Note: the PDK is modified. The flow below ran on IHP SG13G2 with a modified .lib file, in which the cells' delays, pin capacitances and power were randomly rescaled. The results are therefore not those of the original IHP SG13G2. The other PDK files (.lef, .gds, wire RC) are unchanged.

## src/rtl/max_unpool_stream.sv

```systemverilog
// Streaming 2x2 max-unpooling: buffers one pooled row, then emits the two
// full-resolution rows it expands to, either zero-filled around the argmax
// position or replicated into all four positions.
module max_unpool_stream #(
  parameter int unsigned BITWIDTH = 16,
  parameter int unsigned IN_DIM   = 14,
  parameter int unsigned CHANNELS = 2
) (
  input  logic                clk,
  input  logic                rst_n,
  input  logic                mode,
  input  logic                in_valid,
  output logic                in_ready,
  input  logic [BITWIDTH-1:0] in_data,
  input  logic [1:0]          in_idx,
  output logic                out_valid,
  input  logic                out_ready,
  output logic [BITWIDTH-1:0] out_data,
  output logic                out_last
);

  localparam int unsigned ColW    = (IN_DIM > 1) ? $clog2(IN_DIM) : 1;
  localparam int unsigned OutColW = ColW + 1;
  localparam int unsigned ChW     = (CHANNELS > 1) ? $clog2(CHANNELS) : 1;

  localparam logic [ColW-1:0]    ColMax    = ColW'(IN_DIM - 1);
  localparam logic [OutColW-1:0] OutColMax = OutColW'(2 * IN_DIM - 1);
  localparam logic [ChW-1:0]     ChMax     = ChW'(CHANNELS - 1);

  typedef enum logic [1:0] {StIdle, StFill, StEmit} state_e;

  state_e state_q, state_d;

  logic [ColW-1:0]    in_col_q;
  logic [ColW-1:0]    prow_q;
  logic [ChW-1:0]     ch_q;
  logic               s_q;
  logic [OutColW-1:0] c_q;
  logic               mode_q;

  logic [BITWIDTH-1:0] buf_val [IN_DIM];
  logic [1:0]          buf_idx [IN_DIM];

  logic                in_fire;
  logic                out_fire;
  logic                first_beat;
  logic [ColW-1:0]     rd_j;
  logic [1:0]          rd_pos;

  assign in_fire    = (state_q == StFill) && in_valid;
  assign out_fire   = (state_q == StEmit) && out_ready;
  assign first_beat = (prow_q == '0) && (ch_q == '0) && (in_col_q == '0);
  assign rd_j       = c_q[OutColW-1:1];
  // Window position of the current output pixel: bit1 = odd column, bit0 = odd row.
  assign rd_pos     = {c_q[0], s_q};

  // State register.
  always_ff @(posedge clk) begin
    if (!rst_n) begin
      state_q <= StIdle;
    end else begin
      state_q <= state_d;
    end
  end

  // Next-state and handshake/output decode.
  always_comb begin
    state_d   = state_q;
    in_ready  = 1'b0;
    out_valid = 1'b0;
    out_data  = '0;
    out_last  = 1'b0;
    unique case (state_q)
      StIdle: state_d = StFill;
      StFill: begin
        in_ready = 1'b1;
        if (in_valid && (in_col_q == ColMax)) state_d = StEmit;
      end
      StEmit: begin
        out_valid = 1'b1;
        if (mode_q || (buf_idx[rd_j] == rd_pos)) out_data = buf_val[rd_j];
        out_last  = (ch_q == ChMax) && (prow_q == ColMax) && s_q && (c_q == OutColMax);
        if (out_ready && s_q && (c_q == OutColMax)) state_d = StFill;
      end
      default: state_d = StIdle;
    endcase
  end

  // Position counters and per-frame mode latch.
  always_ff @(posedge clk) begin
    if (!rst_n) begin
      in_col_q <= '0;
      prow_q   <= '0;
      ch_q     <= '0;
      s_q      <= 1'b0;
      c_q      <= '0;
      mode_q   <= 1'b0;
    end else begin
      if (in_fire) begin
        if (first_beat) mode_q <= mode;
        in_col_q <= (in_col_q == ColMax) ? '0 : in_col_q + 1'b1;
      end
      if (out_fire) begin
        if (c_q == OutColMax) begin
          c_q <= '0;
          s_q <= ~s_q;
          if (s_q) begin
            if (prow_q == ColMax) begin
              prow_q <= '0;
              ch_q   <= (ch_q == ChMax) ? '0 : ch_q + 1'b1;
            end else begin
              prow_q <= prow_q + 1'b1;
            end
          end
        end else begin
          c_q <= c_q + 1'b1;
        end
      end
    end
  end

  // Row buffer write; contents are only read after a full row has been written.
  always_ff @(posedge clk) begin
    if (in_fire) begin
      buf_val[in_col_q] <= in_data;
      buf_idx[in_col_q] <= in_idx;
    end
  end

endmodule

```

## config.mk

```make
export PLATFORM = ihp-sg13g2
export DESIGN_NAME = max_unpool_stream
export DESIGN_NICKNAME = d
export VERILOG_FILES = /design/src/rtl/max_unpool_stream.sv
export SDC_FILE = /design/constraint.sdc
export NUM_CORES = 1
export LEC_CHECK = 0
export BUFFER_PORTS_ARGS = -buffer_cell sg13g2_buf_2
export CAP_MARGIN = 20
export CORE_MARGIN = 24
export CORE_UTILIZATION = 55
export CTS_CLUSTER_SIZE = 5
export DETAILED_ROUTE_END_ITERATION = 10
export LIB_FILES = /design/modified/sg13g2_stdcell_typ_1p20V_25C.lib
export MAX_ROUTING_LAYER = Metal4
export PLACE_DENSITY = 0.75
export SLEW_MARGIN = 10
export SYNTH_ARGS = -nofsm -noshare
export SYNTH_HDL_FRONTEND = slang
export SYNTH_SLANG_ARGS = --single-unit
export TNS_END_PERCENT = 50
```

## constraint.sdc

```tcl
create_clock -name clk -period 2.4 [get_ports clk]
set_input_delay 0.24 -clock clk [delete_from_list [all_inputs] [get_ports clk]]
set_output_delay 0.24 -clock clk [all_outputs]
set_load 0.01 [all_outputs]
```

## ihp-sg13g2_excerpts/config.mk

```make
# Some lines of ihp-sg13g2/config.mk
# The design's config.mk overrides what is set with ?=.
export DONT_USE_CELLS += \
sg13g2_lgcp_1 \
sg13g2_sighold \
sg13g2_slgcp_1 \
sg13g2_dfrbp_2
export IO_PLACER_V ?= Metal2
export IO_PLACER_H ?= Metal3
export MIN_ROUTING_LAYER    ?= Metal2
export MAX_ROUTING_LAYER    ?= Metal5
```

## ihp-sg13g2_excerpts/tech.lef

```lef
# Some lines of ihp-sg13g2/lef/sg13g2_tech.lef
LAYER Metal1
  TYPE ROUTING ;
  DIRECTION HORIZONTAL ;
  PITCH 0.42 ;
  WIDTH 0.16 ;
END Metal1
LAYER Metal2
  TYPE ROUTING ;
  DIRECTION VERTICAL ;
  PITCH 0.48 ;
  WIDTH 0.20 ;
END Metal2
LAYER Metal3
  TYPE ROUTING ;
  DIRECTION HORIZONTAL ;
  PITCH 0.42 ;
  WIDTH 0.20 ;
END Metal3
LAYER Metal4
  TYPE ROUTING ;
  DIRECTION VERTICAL ;
  PITCH 0.48 ;
  WIDTH 0.20 ;
END Metal4
LAYER Metal5
  TYPE ROUTING ;
  DIRECTION HORIZONTAL ;
  PITCH 0.42 ;
  WIDTH 0.20 ;
END Metal5
# Some lines of ihp-sg13g2/lef/sg13g2_stdcell.lef
SITE CoreSite
  CLASS CORE ;
  SIZE 0.48 BY 3.78 ;
END CoreSite
```

## ihp-sg13g2_excerpts/setRC.tcl

```tcl
# Some lines of ihp-sg13g2/setRC.tcl
# kohm/um and pF/um, for estimates until the routed wires are extracted.
set_layer_rc -layer Metal2 -resistance 2.53519E-03 -capacitance 1.69121E-04
set_layer_rc -layer Metal3 -resistance 1.54329E-03 -capacitance 1.82832E-04
set_layer_rc -layer Metal4 -resistance 6.31424E-04 -capacitance 1.66454E-04
set_layer_rc -layer Metal5 -resistance 6.84051E-04 -capacitance 8.57431E-05
set_wire_rc -signal -resistance 2.07259E-03 -capacitance 1.73072E-04
set_wire_rc -clock -resistance 2.48603E-03 -capacitance 1.44812E-04
```

## ihp-sg13g2_excerpts/modified/cells.lib

```liberty
/* modified .lib (not the original values) */
/* An excerpt, not the whole library; the values are the modified ones that the flow read. It holds,
   for a selection of cell families, the type with the most total area after synthesis of the first
   run. Some cells of the worst setup path after layout of the first run are included. Some of that
   path's arcs have their delay table, with only the index points near the path's slews and loads.
   Of an arc's conditions, only those that set its delay on the path are kept. The other tables are
   samples, cut to their first index points. Everything else is left out. */
/* /design/modified/sg13g2_stdcell_typ_1p20V_25C.lib (modified) */
library (sg13g2_stdcell_typ_1p20V_25C) {
  delay_model : table_lookup;
  capacitive_load_unit (1,pf);
  leakage_power_unit : "1pW";
  time_unit : "1ns";
  voltage_unit : "1V";
  nom_voltage : 1.2;
  power_lut_template (POWER_7x7ds1) {
    variable_1 : input_transition_time;
    variable_2 : total_output_net_capacitance;
  }
  lu_table_template (TIMING_DELAY_7x7ds1) {
    variable_1 : input_net_transition;
    variable_2 : total_output_net_capacitance;
  }
  power_lut_template (passive_POWER_7x1ds1) {
    variable_1 : input_transition_time;
  }
  cell (sg13g2_a21oi_1) {
    area : 9.072;
    cell_leakage_power : 95.0159;
    pin (Y) {
      direction : "output";
      function : "!((A1*A2)+B1)";
    }
    pin (A1) {
      direction : "input";
      capacitance : 0.00337559;
    }
    pin (A2) {
      direction : "input";
      capacitance : 0.00341543;
    }
    pin (B1) {
      direction : "input";
      capacitance : 0.00322368;
    }
  }
  cell (sg13g2_a22oi_1) {
    area : 10.8486;
    pin (Y) {
      direction : "output";
      function : "!((A1*A2)+(B1*B2))";
      timing () {
        related_pin : "B2";
        timing_sense : negative_unate;
        timing_type : combinational;
        when : "(A1 * !A2)";
        cell_rise (TIMING_DELAY_7x7ds1) {
          index_1 ("0.0186, 0.0966");
          index_2 ("0.001, 0.0234, 0.039");
          values ( \
            "0.0752703, 0.27919, 0.417861", \
            "0.118146, 0.333646, 0.472854" \
          );
        }
      }
    }
    pin (A1) {
      direction : "input";
      capacitance : 0.00347604;
    }
    pin (A2) {
      direction : "input";
      capacitance : 0.00346717;
    }
    pin (B1) {
      direction : "input";
      capacitance : 0.00340241;
    }
    pin (B2) {
      direction : "input";
      capacitance : 0.00337724;
    }
  }
  cell (sg13g2_and2_1) {
    area : 9.072;
    cell_leakage_power : 154.123;
    pin (X) {
      direction : "output";
      function : "(A*B)";
      timing () {
        related_pin : "A";
        timing_sense : positive_unate;
        timing_type : combinational;
        cell_rise (TIMING_DELAY_7x7ds1) {
          index_1 ("0.0186, 0.0966");
          index_2 ("0.001, 0.0234, 0.039");
          values ( \
            "0.0914905, 0.186413, 0.246723", \
            "0.135912, 0.232178, 0.292383" \
          );
        }
      }
    }
    pin (A) {
      direction : "input";
      capacitance : 0.00203405;
    }
    pin (B) {
      direction : "input";
      capacitance : 0.0020289;
    }
  }
  cell (sg13g2_buf_1) {
    area : 7.2576;
    cell_leakage_power : 93.7694;
    pin (X) {
      direction : "output";
      function : "A";
      internal_power () {
        related_pin : "A";
        rise_power (POWER_7x7ds1) {
          index_1 ("0.0186, 0.0966");
          index_2 ("0.001, 0.0234, 0.039");
          values ( \
            "0.00708588, 0.00759428, 0.00758122", \
            "0.00674938, 0.0071661, 0.00726133" \
          );
        }
      }
    }
    pin (A) {
      direction : "input";
      capacitance : 0.00271607;
    }
  }
  cell (sg13g2_buf_2) {
    area : 9.072;
    pin (X) {
      direction : "output";
      function : "A";
      timing () {
        related_pin : "A";
        timing_sense : positive_unate;
        timing_type : combinational;
        cell_rise (TIMING_DELAY_7x7ds1) {
          index_1 ("0.0186, 0.0966, 0.174");
          index_2 ("0.001, 0.0468");
          values ( \
            "0.0835418, 0.188041", \
            "0.139328, 0.245437", \
            "0.175422, 0.283739" \
          );
        }
      }
    }
    pin (A) {
      direction : "input";
      capacitance : 0.00314311;
    }
  }
  cell (sg13g2_dfrbpq_1) {
    area : 48.9888;
    cell_leakage_power : 495.201;
    pin (Q) {
      direction : "output";
      function : "IQ";
    }
    pin (CLK) {
      direction : "input";
      capacitance : 0.00276968;
      internal_power () {
        rise_power (passive_POWER_7x1ds1) {
          index_1 ("0.0186, 0.0966, 0.174");
          values ( \
            "0.0144713, 0.0139653, 0.0139998" \
          );
        }
      }
    }
    pin (D) {
      direction : "input";
      capacitance : 0.00141962;
    }
    pin (RESET_B) {
      direction : "input";
      capacitance : 0.00508666;
    }
    ff (IQ,IQN) {
      clear : "RESET_B'";
      clocked_on : "CLK";
      next_state : "D";
    }
  }
  cell (sg13g2_dfrbpq_2) {
    area : 50.8032;
    pin (Q) {
      direction : "output";
      function : "IQ";
      timing () {
        related_pin : "CLK";
        timing_sense : non_unate;
        timing_type : rising_edge;
        cell_rise (TIMING_DELAY_7x7ds1) {
          index_1 ("0.0186, 0.0966, 0.174");
          index_2 ("0.001, 0.0468");
          values ( \
            "0.274666, 0.392362", \
            "0.336246, 0.453927", \
            "0.378373, 0.496028" \
          );
        }
      }
    }
    pin (CLK) {
      direction : "input";
      capacitance : 0.00277906;
    }
    pin (D) {
      direction : "input";
      capacitance : 0.00142328;
    }
    pin (RESET_B) {
      direction : "input";
      capacitance : 0.00513072;
    }
    ff (IQ,IQN) {
      clear : "RESET_B'";
      clocked_on : "CLK";
      next_state : "D";
    }
  }
  cell (sg13g2_inv_1) {
    area : 5.4432;
    cell_leakage_power : 90.7246;
    pin (Y) {
      direction : "output";
      function : "!(A)";
      timing () {
        related_pin : "A";
        timing_sense : negative_unate;
        timing_type : combinational;
        cell_rise (TIMING_DELAY_7x7ds1) {
          index_1 ("0.0186, 0.0966, 0.174");
          index_2 ("0.001, 0.0234");
          values ( \
            "0.020976, 0.0865948", \
            "0.0406301, 0.129927", \
            "0.0504485, 0.164251" \
          );
        }
      }
    }
    pin (A) {
      direction : "input";
      capacitance : 0.00289612;
    }
  }
  cell (sg13g2_mux2_1) {
    area : 18.144;
    cell_leakage_power : 214.315;
    pin (X) {
      direction : "output";
      function : "(!S*A0)+(S*A1)";
      internal_power () {
        related_pin : "S";
        rise_power (POWER_7x7ds1) {
          index_1 ("0.0186, 0.0966");
          index_2 ("0.001, 0.0234");
          values ( \
            "0.0118906, 0.0123892", \
            "0.0117709, 0.0122442" \
          );
        }
      }
    }
    pin (A0) {
      direction : "input";
      capacitance : 0.00283616;
    }
    pin (A1) {
      direction : "input";
      capacitance : 0.0029423;
    }
    pin (S) {
      direction : "input";
      capacitance : 0.00515132;
    }
  }
  cell (sg13g2_mux4_1) {
    area : 38.1024;
    pin (X) {
      direction : "output";
      function : "(A0*(!S0*!S1))+(A1*(S0*!S1))+(A2*(!S0*S1))+(A3*(S0*S1))";
      timing () {
        related_pin : "S0";
        timing_sense : negative_unate;
        timing_type : combinational;
        when : "(A2 * !A3 * S1)";
        cell_fall (TIMING_DELAY_7x7ds1) {
          index_1 ("0.0186, 0.0966, 0.174");
          index_2 ("0.001, 0.0234");
          values ( \
            "0.340961, 0.482613", \
            "0.410249, 0.551654", \
            "0.454449, 0.5957" \
          );
        }
      }
    }
    pin (A0) {
      direction : "input";
      capacitance : 0.00283805;
    }
    pin (A1) {
      direction : "input";
      capacitance : 0.00281493;
    }
    pin (A2) {
      direction : "input";
      capacitance : 0.00283667;
    }
    pin (A3) {
      direction : "input";
      capacitance : 0.00289967;
    }
    pin (S0) {
      direction : "input";
      capacitance : 0.00841376;
    }
    pin (S1) {
      direction : "input";
      capacitance : 0.00511841;
    }
  }
  cell (sg13g2_nand3_1) {
    area : 9.072;
    cell_leakage_power : 85.4411;
    pin (Y) {
      direction : "output";
      function : "!(A*B*C)";
    }
    pin (A) {
      direction : "input";
      capacitance : 0.00285097;
    }
    pin (B) {
      direction : "input";
      capacitance : 0.0029794;
    }
    pin (C) {
      direction : "input";
      capacitance : 0.00294938;
    }
  }
  cell (sg13g2_nand4_1) {
    area : 10.8864;
    pin (Y) {
      direction : "output";
      function : "!(A*B*C*D)";
      timing () {
        related_pin : "D";
        timing_sense : negative_unate;
        timing_type : combinational;
        cell_fall (TIMING_DELAY_7x7ds1) {
          index_1 ("0.0186, 0.0966");
          index_2 ("0.001, 0.0234, 0.039");
          values ( \
            "0.0895928, 0.281761, 0.414114", \
            "0.117498, 0.313184, 0.445927" \
          );
        }
      }
    }
    pin (A) {
      direction : "input";
      capacitance : 0.00284232;
    }
    pin (B) {
      direction : "input";
      capacitance : 0.00298024;
    }
    pin (C) {
      direction : "input";
      capacitance : 0.00299878;
    }
    pin (D) {
      direction : "input";
      capacitance : 0.00296935;
    }
  }
  cell (sg13g2_nor2_1) {
    area : 7.2576;
    cell_leakage_power : 111.117;
    pin (Y) {
      direction : "output";
      function : "!(A+B)";
    }
    pin (A) {
      direction : "input";
      capacitance : 0.00258458;
    }
    pin (B) {
      direction : "input";
      capacitance : 0.0024812;
    }
  }
  cell (sg13g2_nor3_2) {
    area : 16.3296;
    pin (Y) {
      direction : "output";
      function : "!(A+B+C)";
      timing () {
        related_pin : "C";
        timing_sense : negative_unate;
        timing_type : combinational;
        cell_rise (TIMING_DELAY_7x7ds1) {
          index_1 ("0.0186, 0.0966, 0.174");
          index_2 ("0.001, 0.0468");
          values ( \
            "0.0750026, 0.410712", \
            "0.112634, 0.458199", \
            "0.135742, 0.507786" \
          );
        }
      }
    }
    pin (A) {
      direction : "input";
      capacitance : 0.00489574;
    }
    pin (B) {
      direction : "input";
      capacitance : 0.00488903;
    }
    pin (C) {
      direction : "input";
      capacitance : 0.00473607;
    }
  }
  cell (sg13g2_o21ai_1) {
    area : 9.072;
    cell_leakage_power : 119.042;
    pin (Y) {
      direction : "output";
      function : "!((A1+A2)*B1)";
      timing () {
        related_pin : "A1";
        timing_sense : negative_unate;
        timing_type : combinational;
        cell_rise (TIMING_DELAY_7x7ds1) {
          index_1 ("0.0186, 0.0966, 0.174");
          index_2 ("0.001, 0.0234, 0.039");
          values ( \
            "0.0775361, 0.259407, 0.383941", \
            "0.110604, 0.296997, 0.42186", \
            "0.132105, 0.329167, 0.454487" \
          );
        }
      }
    }
    pin (A1) {
      direction : "input";
      capacitance : 0.00323669;
    }
    pin (A2) {
      direction : "input";
      capacitance : 0.00320698;
    }
    pin (B1) {
      direction : "input";
      capacitance : 0.00308124;
    }
  }
  cell (sg13g2_or2_1) {
    area : 9.072;
    cell_leakage_power : 98.8097;
    pin (X) {
      direction : "output";
      function : "(A+B)";
      timing () {
        related_pin : "A";
        timing_sense : positive_unate;
        timing_type : combinational;
        cell_rise (TIMING_DELAY_7x7ds1) {
          index_1 ("0.0186, 0.0966");
          index_2 ("0.001, 0.0234");
          values ( \
            "0.0839864, 0.182288", \
            "0.13936, 0.238442" \
          );
        }
      }
    }
    pin (A) {
      direction : "input";
      capacitance : 0.00283906;
    }
    pin (B) {
      direction : "input";
      capacitance : 0.00264169;
    }
  }
  cell (sg13g2_tiehi) {
    area : 7.2576;
    cell_leakage_power : 59.8081;
    pin (L_HI) {
      direction : "output";
      function : "1";
    }
  }
  cell (sg13g2_xor2_1) {
    area : 14.5152;
    cell_leakage_power : 157.094;
    pin (X) {
      direction : "output";
      function : "(A^B)";
      timing () {
        related_pin : "A";
        timing_sense : non_unate;
        timing_type : combinational;
        cell_rise (TIMING_DELAY_7x7ds1) {
          index_1 ("0.0186, 0.0966");
          index_2 ("0.001, 0.0234");
          values ( \
            "0.0863275, 0.28028", \
            "0.128389, 0.328937" \
          );
        }
      }
    }
    pin (A) {
      direction : "input";
      capacitance : 0.00672197;
    }
    pin (B) {
      direction : "input";
      capacitance : 0.00600866;
    }
  }
}
```

# results with the modified .lib
# Use of the excerpt's cells after synthesis of the first run
# lib_cell n total_area_um2
set synth_cells_by_type {}
lappend synth_cells_by_type {dfrbpq_1 274 13422.9}
lappend synth_cells_by_type {mux2_1 273 4953.3}
lappend synth_cells_by_type {mux4_1 54 2057.5}
lappend synth_cells_by_type {buf_1 33 239.5}
lappend synth_cells_by_type {a21oi_1 26 235.9}
lappend synth_cells_by_type {buf_2 24 217.7}
lappend synth_cells_by_type {o21ai_1 23 208.7}
lappend synth_cells_by_type {nor2_1 28 203.2}
lappend synth_cells_by_type {nand3_1 22 199.6}
lappend synth_cells_by_type {nor3_2 10 163.3}
lappend synth_cells_by_type {or2_1 7 63.5}
lappend synth_cells_by_type {nand4_1 5 54.4}
lappend synth_cells_by_type {a22oi_1 5 54.2}
lappend synth_cells_by_type {inv_1 9 49.0}
lappend synth_cells_by_type {and2_1 5 45.4}
lappend synth_cells_by_type {xor2_1 3 43.5}
lappend synth_cells_by_type {tiehi 1 7.3}
lappend synth_cells_by_type {{types not in the excerpt (13)} 110 1242.9}
lappend synth_cells_by_type {{all cells} 912 23461.8}

# Cell delays on the worst setup path of the routed design of the first run
# With extracted wires. A load is pins plus wire; the timer also models wire resistance, so a delay can differ from the table's value at that load.
dict set report layout_path_start {
  path_kind {register to output}
  launch_clock_arrival_ns 0.5709
}
# lib_cell arc edge_in_out input_wire_delay_ns input_slew_ns load_pF arc_delay_ns
set layout_path_arcs {}
lappend layout_path_arcs {dfrbpq_2 {CLK to Q} {rise to rise} 0.0000 0.0382 0.0114 0.3168}
lappend layout_path_arcs {buf_8 {A to X} {rise to rise} 0.0001 0.0609 0.0966 0.1694}
lappend layout_path_arcs {mux4_1 {S0 to X} {rise to fall} 0.0005 0.0902 0.0051 0.4303}
lappend layout_path_arcs {a22oi_1 {B2 to Y} {fall to rise} 0.0000 0.0765 0.0106 0.1982}
lappend layout_path_arcs {a21o_1 {A2 to X} {rise to rise} 0.0001 0.2020 0.0041 0.2444}
lappend layout_path_arcs {nand4_1 {D to Y} {rise to fall} 0.0000 0.0551 0.0139 0.2138}
lappend layout_path_arcs {buf_8 {A to X} {fall to fall} 0.0002 0.1968 0.1195 0.2563}
lappend layout_path_arcs {buf_16 {A to X} {fall to fall} 0.0055 0.0980 0.0463 0.1621}
lappend layout_path_arcs {nor3_2 {C to Y} {fall to rise} 0.0004 0.0399 0.0054 0.1175}
lappend layout_path_arcs {buf_2 {A to X} {rise to rise} 0.0000 0.1358 0.0171 0.1951}
dict set report layout_path_end {
  arrival_ns 2.8820
  required_ns 2.1600
  setup_slack_ns -0.7220
}

# results with the modified .lib
==> results by group, run 1 <==
Pwr
  • Internal power: 13.5 mW
  • Leakage: between 900 and 1000 nW
  • Reg power frac: 55.6%
  • Clock network fraction of total power: between 40% and 50%
  • Tot Pwr: 15.5 mW
  • Pwr Density: 525 mW/mm²
  • Combinational share of power: 4.5%
  • Net Sw Frac: 13.0%
  • VDD IR max: 10200 µV
  • Switching power: approximately 2.0 mW

Routing
  • Initial DRC Count: 303
  • Avg WL per Cell: between 30 and 40 µm
  • Metal4 wire length: 296 µm
  • Wl on Metal2: 22.4 mm
  • Uppermost routed layer: Metal4
  • Detail Route Antenna Nets: 0
  • Final Routed Wirelength: 40.7 mm
  • Vias: around 7800
  • Drc violations: 0
  • Metal3 WL post-DR: approximately 18 mm
  • DR vias/cell: between 5 and 6
  • Pre-antenna DRT Iters: 4

Synth
  • Count leader, synth: dfrbpq_1
  • Dominant synthesized flop cell: dfrbpq_1
  • Synth cell types: 30
  • Synth Warn #: 1
  • Post-synthesis sequential element count: 274
  • Post-synth top area share: 57.2%
  • Avg Synthesized Cell Area: 25.7 µm²
  • Sequential fraction of the synthesis area: 57.2%
  • Yosys top cell by area: dfrbpq_1
  • Syn Inst Count: 912
  • Netlist Area Pre-Place: 0.0235 mm²
  • Synth cell count leaders: dfrbpq_1, mux2_1, mux4_1
  • Top cells by area, synth: dfrbpq_1, mux2_1, mux4_1

Global route
  • Total grt overflow: 0
  • Largest net degree at the start of global routing: 9
  • Initial antenna violation count: 0
  • Vias in the first global route: approximately 8600
  • First-pass GRT wire length: ~63 mm
  • Overall Global Routing Usage: 11.4%

Timing
  • Period utilization: 130%
  • Relative slew slack: approximately 80%
  • Max-fanout violation count: 0
  • Clock Skew: 0.0131 ns
  • Final hold vios: 0
  • RSZ-0062 raised after global routing: true
  • Fin. max-slew vios: 0
  • Final setup fails: 16
  • WHS: 0.0859 ns
  • Worst setup margin: -0.722 ns
  • F_max: between 0.3 and 0.4 GHz
  • Worst-Margin Slew: 0.555 ns
  • Fin crit period: 3.12 ns

Clock network
  • Clk Latency, worst-skew pair: 0.57 ns
  • H-Tree Level Count: 3
  • CTS Buf Count: 64
  • Clock buffer depth: 3
  • Clock sink total: 274
  • Root buffer cell: buf_8
  • TritonCTS clock tree: done
  • Clock transition at the registers of the reported paths: 0.04 ns

Finish
  • Multi-input gate area: 0.00917 mm²
  • Share of layout cells above drive strength 1: 15.6%
  • Register area: 0.0134 mm²
  • Final Util: between 70% and 80%
  • Synthesis-to-layout area growth: 25.7%
  • Nets: 1363
  • Fill cells: 1637
  • Final cell count without fillers: 1340
  • Ant diodes: 0

Floorplan
  • Rows: 53
  • # IOs: 42
  • Core area: between 0.04 and 0.05 mm²
  • Die H: between 200 and 300 µm
  • Total die area: 0.0648 mm²
  • TAP cells: 0
  • Starting Density: 56.7%
  • Die width: between 200 and 300 µm

Critical path
  • Critical-path top delay cell: mux4_1
  • Crit path arrival time: 2.88 ns
  • Crit-path max FO: 8
  • Buf/Inv on CP: 4
  • CP top delay family: buffers and inverters
  • Max incr delay on CP: 0.43 ns
  • CP Class: register to output pin
  • Startpoint Class: register
  • CP most frequent cell: buf_8
  • Critical Path RT: 2.16 ns
  • Worst-path cell chain: buf_8, mux4_1, a22oi_1, a21o_1, nand4_1, buf_8, buf_16, nor3_2, buf_2
  • CP Capture Type: output pin

Min path
  • Worst hold path class: input pin to register

Place
  • Placed cell count: 1271
  • GP Congestion: 0.610
  • # port buffers: 41
  • Detailed placer's ending HPWL: between 20 and 30 mm

Outcome
  • Failing checks: negative setup slack
  • Status: complete, but fails checks

Run
  • Total of max-cap violations: 0
## timing repair
| item | CTS | global route |
|---|---|---|
| hold buffers | 2 | 0 |
| cloned | 0 | 0 |
| pin swaps | 17 | 6 |
| endpoints found under the hold margin | 5 | 0 |
| gates resized for setup | 27 | 24 |
| setup endpoints to repair | 48 | 117 |
| setup buffers | 1 | 0 |
## power by group through the flow
stage	Sequential [mW]	Combinational [mW]	Clock, mW
3_3_place_gp	8.70	0.629	0
6_report	8.60	0.692	6.19
3_5_place_dp	8.70	0.638	0
2_1_floorplan	8.67	0.528	0
4_1_cts	8.60	0.683	6.21
5_1_grt	8.62	0.744	6.42
## path summary, 6_finish.rpt
check	start	endpoint	slack, ns	depth (start not counted)
setup / recovery	register	out_data[11]	-0.72	9
hold / removal	in_data[2]	buf_val[2][2]$_DFFE_PP_	0.09	2
setup reg to reg	state_q[0]$_SDFFE_PN0P_	buf_val[8][8]$_DFFE_PP_	0.08	5
hold reg to reg	c_q[4]$_SDFFE_PN0P_	c_q[4]$_SDFFE_PN0P_	0.55	2
## cells in the final DEF, fill, tap and decap left out, types with 7 or more instances in the layout
cell type	netlist	routed
buf_16	0	60
o21ai_1	23	23
buf_2	24	65
tiehi	1	274
nand2_1	22	22
a21oi_1	26	26
buf_4	16	16
or2_1	7	7
mux2_1	273	273
buf_1	33	56
nor2_2	0	9
buf_8	9	37
nor2_1	28	19
nor3_2	10	15
nor2b_1	18	18
nand3_1	22	22
dfrbpq_1	274	271
inv_1	9	10
mux4_1	54	54
nand2b_1	19	19
## metrics by stage
stage / area (µm²) / setup WS [ns] / TNS (ns)
global placement: 26400 / -0.430 / -5.18
finish: 29500 / -0.722 / -11.18
CTS: 29400 / -0.754 / -11.67
floorplan: 25400 / 0.292 / 0
detailed placement: 26400 / -0.451 / -6.26
global route: 29500 / -0.893 / -14.25
## registers in the layout (all words and copies together) (netlist names), named ones only
register,cells
buf_val,224
buf_idx,28
c_q,5
in_col_q,4
prow_q,4
state_q,2
ch_q,1
mode_q,1
s_q,1
## cells by family after synthesis
group | after synthesis | share of synthesized area [%]
flip-flops | 274 | 57.2
AO/OA/AOI/OAI | 56 | 2.23
XOR/XNOR | 5 | 0.309
buffers and inverters | 91 | 4.05
other | 1 | 0.0309
multiplexers | 327 | 29.9
AND/OR/NAND/NOR | 158 | 6.28
## final cells by class
type / instances / share of cell area [%]
multi-input combinational: 546 / 31.1
inverter: 9 / 0.166
tie: 274 / 6.74
clock buffer: 65 / 9.33
sequential: 274 / 45.5
timing repair buffer: 171 / 7.13
clock inverter: 1 / 0.0185
## layer usage
layer / up-vias / GRT usage, %
Metal1: 4166 / -
Metal2: 3543 / 20.7
Metal3: 48 / 13.1
Metal4: 0 / 0.0200
Metal5: - / -
No activity file was read; power rests on OpenSTA's default activity.
==> run 2, diff against run 1 <==
- SKIP_CTS_REPAIR_TIMING: unset -> 1
# results with the modified .lib
==> run 2 against run 1 <==
  * The flow still finishes with violations (negative setup slack)
  * First-iteration DRC count increased by 2.6%
  * Hold slack gained 0.0032 ns
  * Combinational power hardly changed
  * Fmax increased by 0.62%
  * Global-route usage about the same
  * Highest routed layer unchanged
  * Cell count is essentially flat
==> results by group, run 2 (synthesis gave the netlist of run 1 again) <==
Timing
  • RSZ-0062 raised after global routing: true
  • Worst-Margin Slew: 0.551 ns
  • Fin crit period: 3.10 ns
  • Final setup fails: 16
  • Relative slew slack: 78.0%
  • Setup TNS: -10.71 ns
  • Worst setup margin: -0.703 ns
  • F_max: between 0.3 and 0.4 GHz
  • Period utilization: 129%
  • Fin. max-slew vios: 0
  • Final hold vios: 0
  • Clock Skew: 0.0124 ns
  • Max-fanout violation count: 0

Finish
  • Synthesis-to-layout area growth: 25.7%
  • Most frequent cells in the layout: tiehi, mux2_1, dfrbpq_1, buf_2, buf_16
  • Reg with most FFs: buf_val
  • Top Registers: buf_val x224, buf_idx x28, c_q x5
  • Ant diodes: 0
  • Max reg flops: about 220
  • Commonest non-fill, non-tap cell in the layout: tiehi
  • Nets: 1364
  • Share of layout cells above drive strength 1: between 10% and 20%
  • Final cell count without fillers: 1341
  • Final Util: 71.3%

Pwr
  • Reg power frac: 55.6%
  • Internal power: around 13 mW
  • Net Sw Frac: 13.0%
  • Combinational share of power: 4.5%
  • Switching power: 2.01 mW
  • VDD IR max: a little over 10000 µV
  • Pwr Density: 525 mW/mm²
  • Clock network fraction of total power: 40.0%
  • Leakage: 975 nW

Place
  • # port buffers: just over 40
  • Place WS: -0.451 ns
  • Detailed placer's ending HPWL: 29.1 mm
  • Placed cell count: 1271
  • GP Congestion: 0.610

Critical path
  • Worst-path cell chain: buf_8, mux4_1, a22oi_1, a21o_1, nand4_1, buf_8, buf_16, nor3_2, buf_2
  • CP most frequent cell: buf_8
  • Max incr delay on CP: 0.43 ns
  • Crit path arrival time: between 2 and 3 ns
  • CP Class: register to output pin
  • Startpoint Class: register
  • Critical Path RT: 2.16 ns
  • Reg2reg setup slack: 0.10 ns
  • Critical-path top delay cell: mux4_1
  • Crit-path max FO: 8
  • CP Capture Type: output pin

Min path
  • Worst hold path class: input pin to register

Outcome
  • Status: complete, but fails checks
  • Failing checks: negative setup slack

Clock network
  • Clock transition at the registers of the reported paths: roughly 0.040 ns
  • H-Tree Level Count: 3
  • Clock sink total: roughly 270
  • Root buffer cell: buf_8
  • CTS Buf Count: 64
  • Clk Latency, worst-skew pair: about 0.57 ns
  • Clock buffer depth: 3
  • TritonCTS clock tree: done

Floorplan
  • Total die area: 0.0648 mm²
  • Core area: roughly 0.041 mm²
  • # IOs: 42
  • Die width: 255 µm
  • Starting Density: 56.7%
  • Rows: 53
  • Die H: around 250 µm
  • TAP cells: 0

Routing
  • Final Routed Wirelength: 40.7 mm
  • DR vias/cell: roughly 5.8
  • Drc violations: 0
  • Pre-antenna DRT Iters: 4
  • Avg WL per Cell: 30.4 µm
  • Initial DRC Count: 311
  • Detail Route Antenna Nets: 0
  • Vias: 7793

Run
  • Total of max-cap violations: 0

Global route
  • Initial antenna violation count: 0
  • Overall Global Routing Usage: 11.4%
  • Vias in the first global route: 8523
  • First-pass GRT wire length: about 62 mm
  • Largest net degree at the start of global routing: 9
  • Total grt overflow: 0
## run 2: worst paths after layout
kind                                              start                       to  cells past startpoint
worst max-delay path                           register             out_data[11]                      9
worst min-delay path                         in_data[2]  buf_val[2][2]$_DFFE_PP_                      2
worst max register to register  state_q[0]$_SDFFE_PN0P_  buf_val[4][0]$_DFFE_PP_                      5
worst min register to register      c_q[4]$_SDFFE_PN0P_      c_q[4]$_SDFFE_PN0P_                      2
## run 2: critical path, delay by kind of cell, from the launching register on
kind / cells / cell delay [ns]
AO/OA/AOI/OAI: 2 / 0.43
buffers and inverters: 4 / 0.78
flip-flops: 1 / 0.32
AND/OR/NAND/NOR: 2 / 0.34
multiplexers: 1 / 0.43
## run 2: area by class of cell
class	count	area [µm²]
clock inverters	1	5.44
repair buffers	172	2110
inverters	9	49.0
tie cells	274	1990
flip-flops and latches	274	13400
fillers	1640	11900
clock buffers	65	2750
multi-input cells	546	9160
## run 2: metrics by stage
step	power [mW]	hold WS, ns	area [µm²]
after floorplan	9.19	0.354	25400
after global placement	9.33	0.505	26400
after detailed placement	9.34	0.524	26400
after CTS	15.5	-0.0453	29200
after global routing	15.8	0.0661	29500
final	15.5	0.0891	29500
## run 2: power groups by stage
stage | logic [mW] | clock network (mW) | registers (mW)
after global placement | 0.629 | 0 | 8.70
after global routing | 0.742 | 6.42 | 8.62
after detailed placement | 0.638 | 0 | 8.70
final | 0.689 | 6.19 | 8.60
after CTS | 0.645 | 6.21 | 8.60
after floorplan | 0.528 | 0 | 8.67
## run 2: per-layer routing
layer / up-vias / track usage [%] / routed length, µm
Metal1: 4174 / - / -
Metal2: 3545 / 20.6 / 22200
Metal3: 74 / 13.2 / 18000
Metal4: 0 / 0.0333 / 455
Metal5: - / - / 0
==> run 3, diff against run 2 <==
- PLACE_DENSITY: 0.75 -> 0.78
- clock period: 2.4 -> 2.8 ns (I/O delays scaled with it)
# results with the modified .lib
==> run 3 against run 2 <==
  * The flow still finishes with violations (negative setup slack)
  * Combinational power is 17% lower
  * Via count about the same
  * Clock skew is 0.0028 ns higher
  * Routed wire length down 3.3%
  * Sequential share of layout area rose by 0.88 points
==> results by group, run 3 (synthesis gave the netlist of run 1 again) <==
Timing
  • Period utilization: 116%
  • Max-fanout violation count: 0
  • Final setup fails: 16
  • Final hold vios: 0
  • Clock Skew: approximately 0.015 ns
  • Fin. max-slew vios: 0
  • Relative slew slack: around 73%
  • WHS: 0.0455 ns
  • F_max: 0.308 GHz
  • Fin crit period: 3.25 ns
  • RSZ-0062 raised after global routing: true
  • Worst-Margin Slew: 0.665 ns
  • Setup TNS: -6.28 ns
  • Worst setup margin: -0.446 ns

Global route
  • Total grt overflow: 0
  • Largest net degree at the start of global routing: 9
  • Overall Global Routing Usage: 11.1%
  • First-pass GRT wire length: 61.0 mm
  • Initial antenna violation count: 0
  • Vias in the first global route: 8521

Run
  • Total of max-cap violations: 0

Pwr
  • Tot Pwr: ~13 mW
  • VDD IR max: 7000 µV
  • Switching power: 1.72 mW
  • Clock network fraction of total power: 40.1%
  • Reg power frac: 55.6%
  • Leakage: ~990 nW
  • Net Sw Frac: between 10% and 20%
  • Combinational share of power: around 4.3%
  • Pwr Density: between 400 and 500 mW/mm²
  • Internal power: 11.5 mW

Place
  • Detailed placer's ending HPWL: 28.8 mm
  • Place WS: -0.151 ns
  • # port buffers: 41
  • GP Congestion: slightly above 0.6

Clock network
  • Clock sink total: around 270
  • H-Tree Level Count: 3
  • Clock buffer depth: 3
  • TritonCTS clock tree: done
  • Clock transition at the registers of the reported paths: 0.04 ns
  • Clk Latency, worst-skew pair: 0.57 ns
  • CTS Buf Count: 64
  • Root buffer cell: buf_8

Critical path
  • Crit path arrival time: 2.97 ns
  • Critical Path RT: 2.52 ns
  • Worst r2r path cells: 5
  • Startpoint Class: register
  • Worst reg2reg endpoint: buf_val[2][13]$_DFFE_PP_
  • R2r startpoint: state_q[0]$_SDFFE_PN0P_
  • CP Class: register to output pin
  • Crit-path max FO: 8
  • Reg2reg setup slack: ~0.30 ns
  • CP Capture Type: output pin

Finish
  • Ant diodes: 0
  • Top Registers: buf_val x224, buf_idx x28, c_q x5
  • Commonest non-fill, non-tap cell in the layout: tiehi
  • Share of layout cells above drive strength 1: between 10% and 20%
  • Synthesis-to-layout area growth: 23.3%
  • Reg with most FFs: buf_val
  • Nets: roughly 1400
  • Max reg flops: 224
  • Final Util: 70.0%
  • Most frequent cells in the layout: tiehi, mux2_1, dfrbpq_1, buf_1, buf_2

Routing
  • Wl on Metal2: 21.0 mm
  • DR vias/cell: around 5.9
  • Detail Route Antenna Nets: 0
  • Initial DRC Count: 364
  • Metal4 wire length: 946 µm
  • Pre-antenna DRT Iters: 4
  • Uppermost routed layer: Metal4
  • Final Routed Wirelength: approximately 39 mm
  • Avg WL per Cell: just under 30 µm
  • Vias: 7799
  • Drc violations: 0
  • Metal3 WL post-DR: 17.4 mm

Outcome
  • Failing checks: negative setup slack
  • Status: complete, but fails checks

Floorplan
  • Rows: 53
  • TAP cells: 0
  • # IOs: 42
  • Core area: 0.0414 mm²
  • Die H: between 200 and 300 µm
  • Starting Density: a little under three fifths
  • Total die area: ~0.065 mm²
  • Die width: about 250 µm

Min path
  • Worst hold path class: input pin to register
  • Hold Path Sink: prow_q[3]$_SDFFE_PN0P_
  • Worst hold stages: 2
  • HP Start: rst_n
[run 3: layout make-up]
cell class / count / area (µm²)
clock buffer: 65 / 2750
clock inverter: 1 / 5.44
fill: 1678 / 12400
inverter: 9 / 49.0
multi-input combinational: 546 / 9090
sequential: 274 / 13400
tie: 274 / 1990
timing repair buffer: 162 / 1620
[run 3: power groups by stage]
stage / clock [mW] / combinational, mW / sequential [mW]
2_1_floorplan: 0 / 0.453 / 7.43
3_5_place_dp: 0 / 0.547 / 7.46
6_report: 5.31 / 0.574 / 7.37
3_3_place_gp: 0 / 0.541 / 7.46
4_1_cts: 5.33 / 0.553 / 7.37
5_1_grt: 5.50 / 0.621 / 7.39
[run 3: critical path, cell delays in order, from the launching register on]
cell and delay (ns):
dfrbpq_2 0.43, mux4_1 0.49, a22oi_1 0.22, a21o_1 0.25, nand4_1 0.24, buf_8 0.26
buf_16 0.15, nor3_2 0.14, buf_2 0.20
[run 3: worst max path at each step]
stage | depth (start not counted) | end | slack, ns | start
6_report | 8 | out_data[7] | -0.45 | register
5_1_grt | 10 | out_data[7] | -0.58 | register
4_1_cts | 7 | out_data[6] | -0.78 | register
3_5_place_dp | 7 | out_data[6] | -0.15 | register
3_3_place_gp | 7 | out_data[6] | -0.12 | register
2_1_floorplan | 8 | out_data[10] | 0.65 | register
[run 3: per-stage QoR]
| stage | cells | area (µm²) |
|---|---|---|
| 5_1_grt | 1331 | 28900 |
| 3_3_place_gp | 1262 | 26000 |
| 2_1_floorplan | 1185 | 25400 |
| 6_report | 1331 | 28900 |
| 3_5_place_dp | 1262 | 26000 |
| 4_1_cts | 1328 | 28800 |
[run 3: metal layers]
layer	global-route usage [%]	vias up
Metal5	-	-
Metal4	0.0799	0
Metal3	12.9	125
Metal2	19.9	3527
Metal1	-	4147
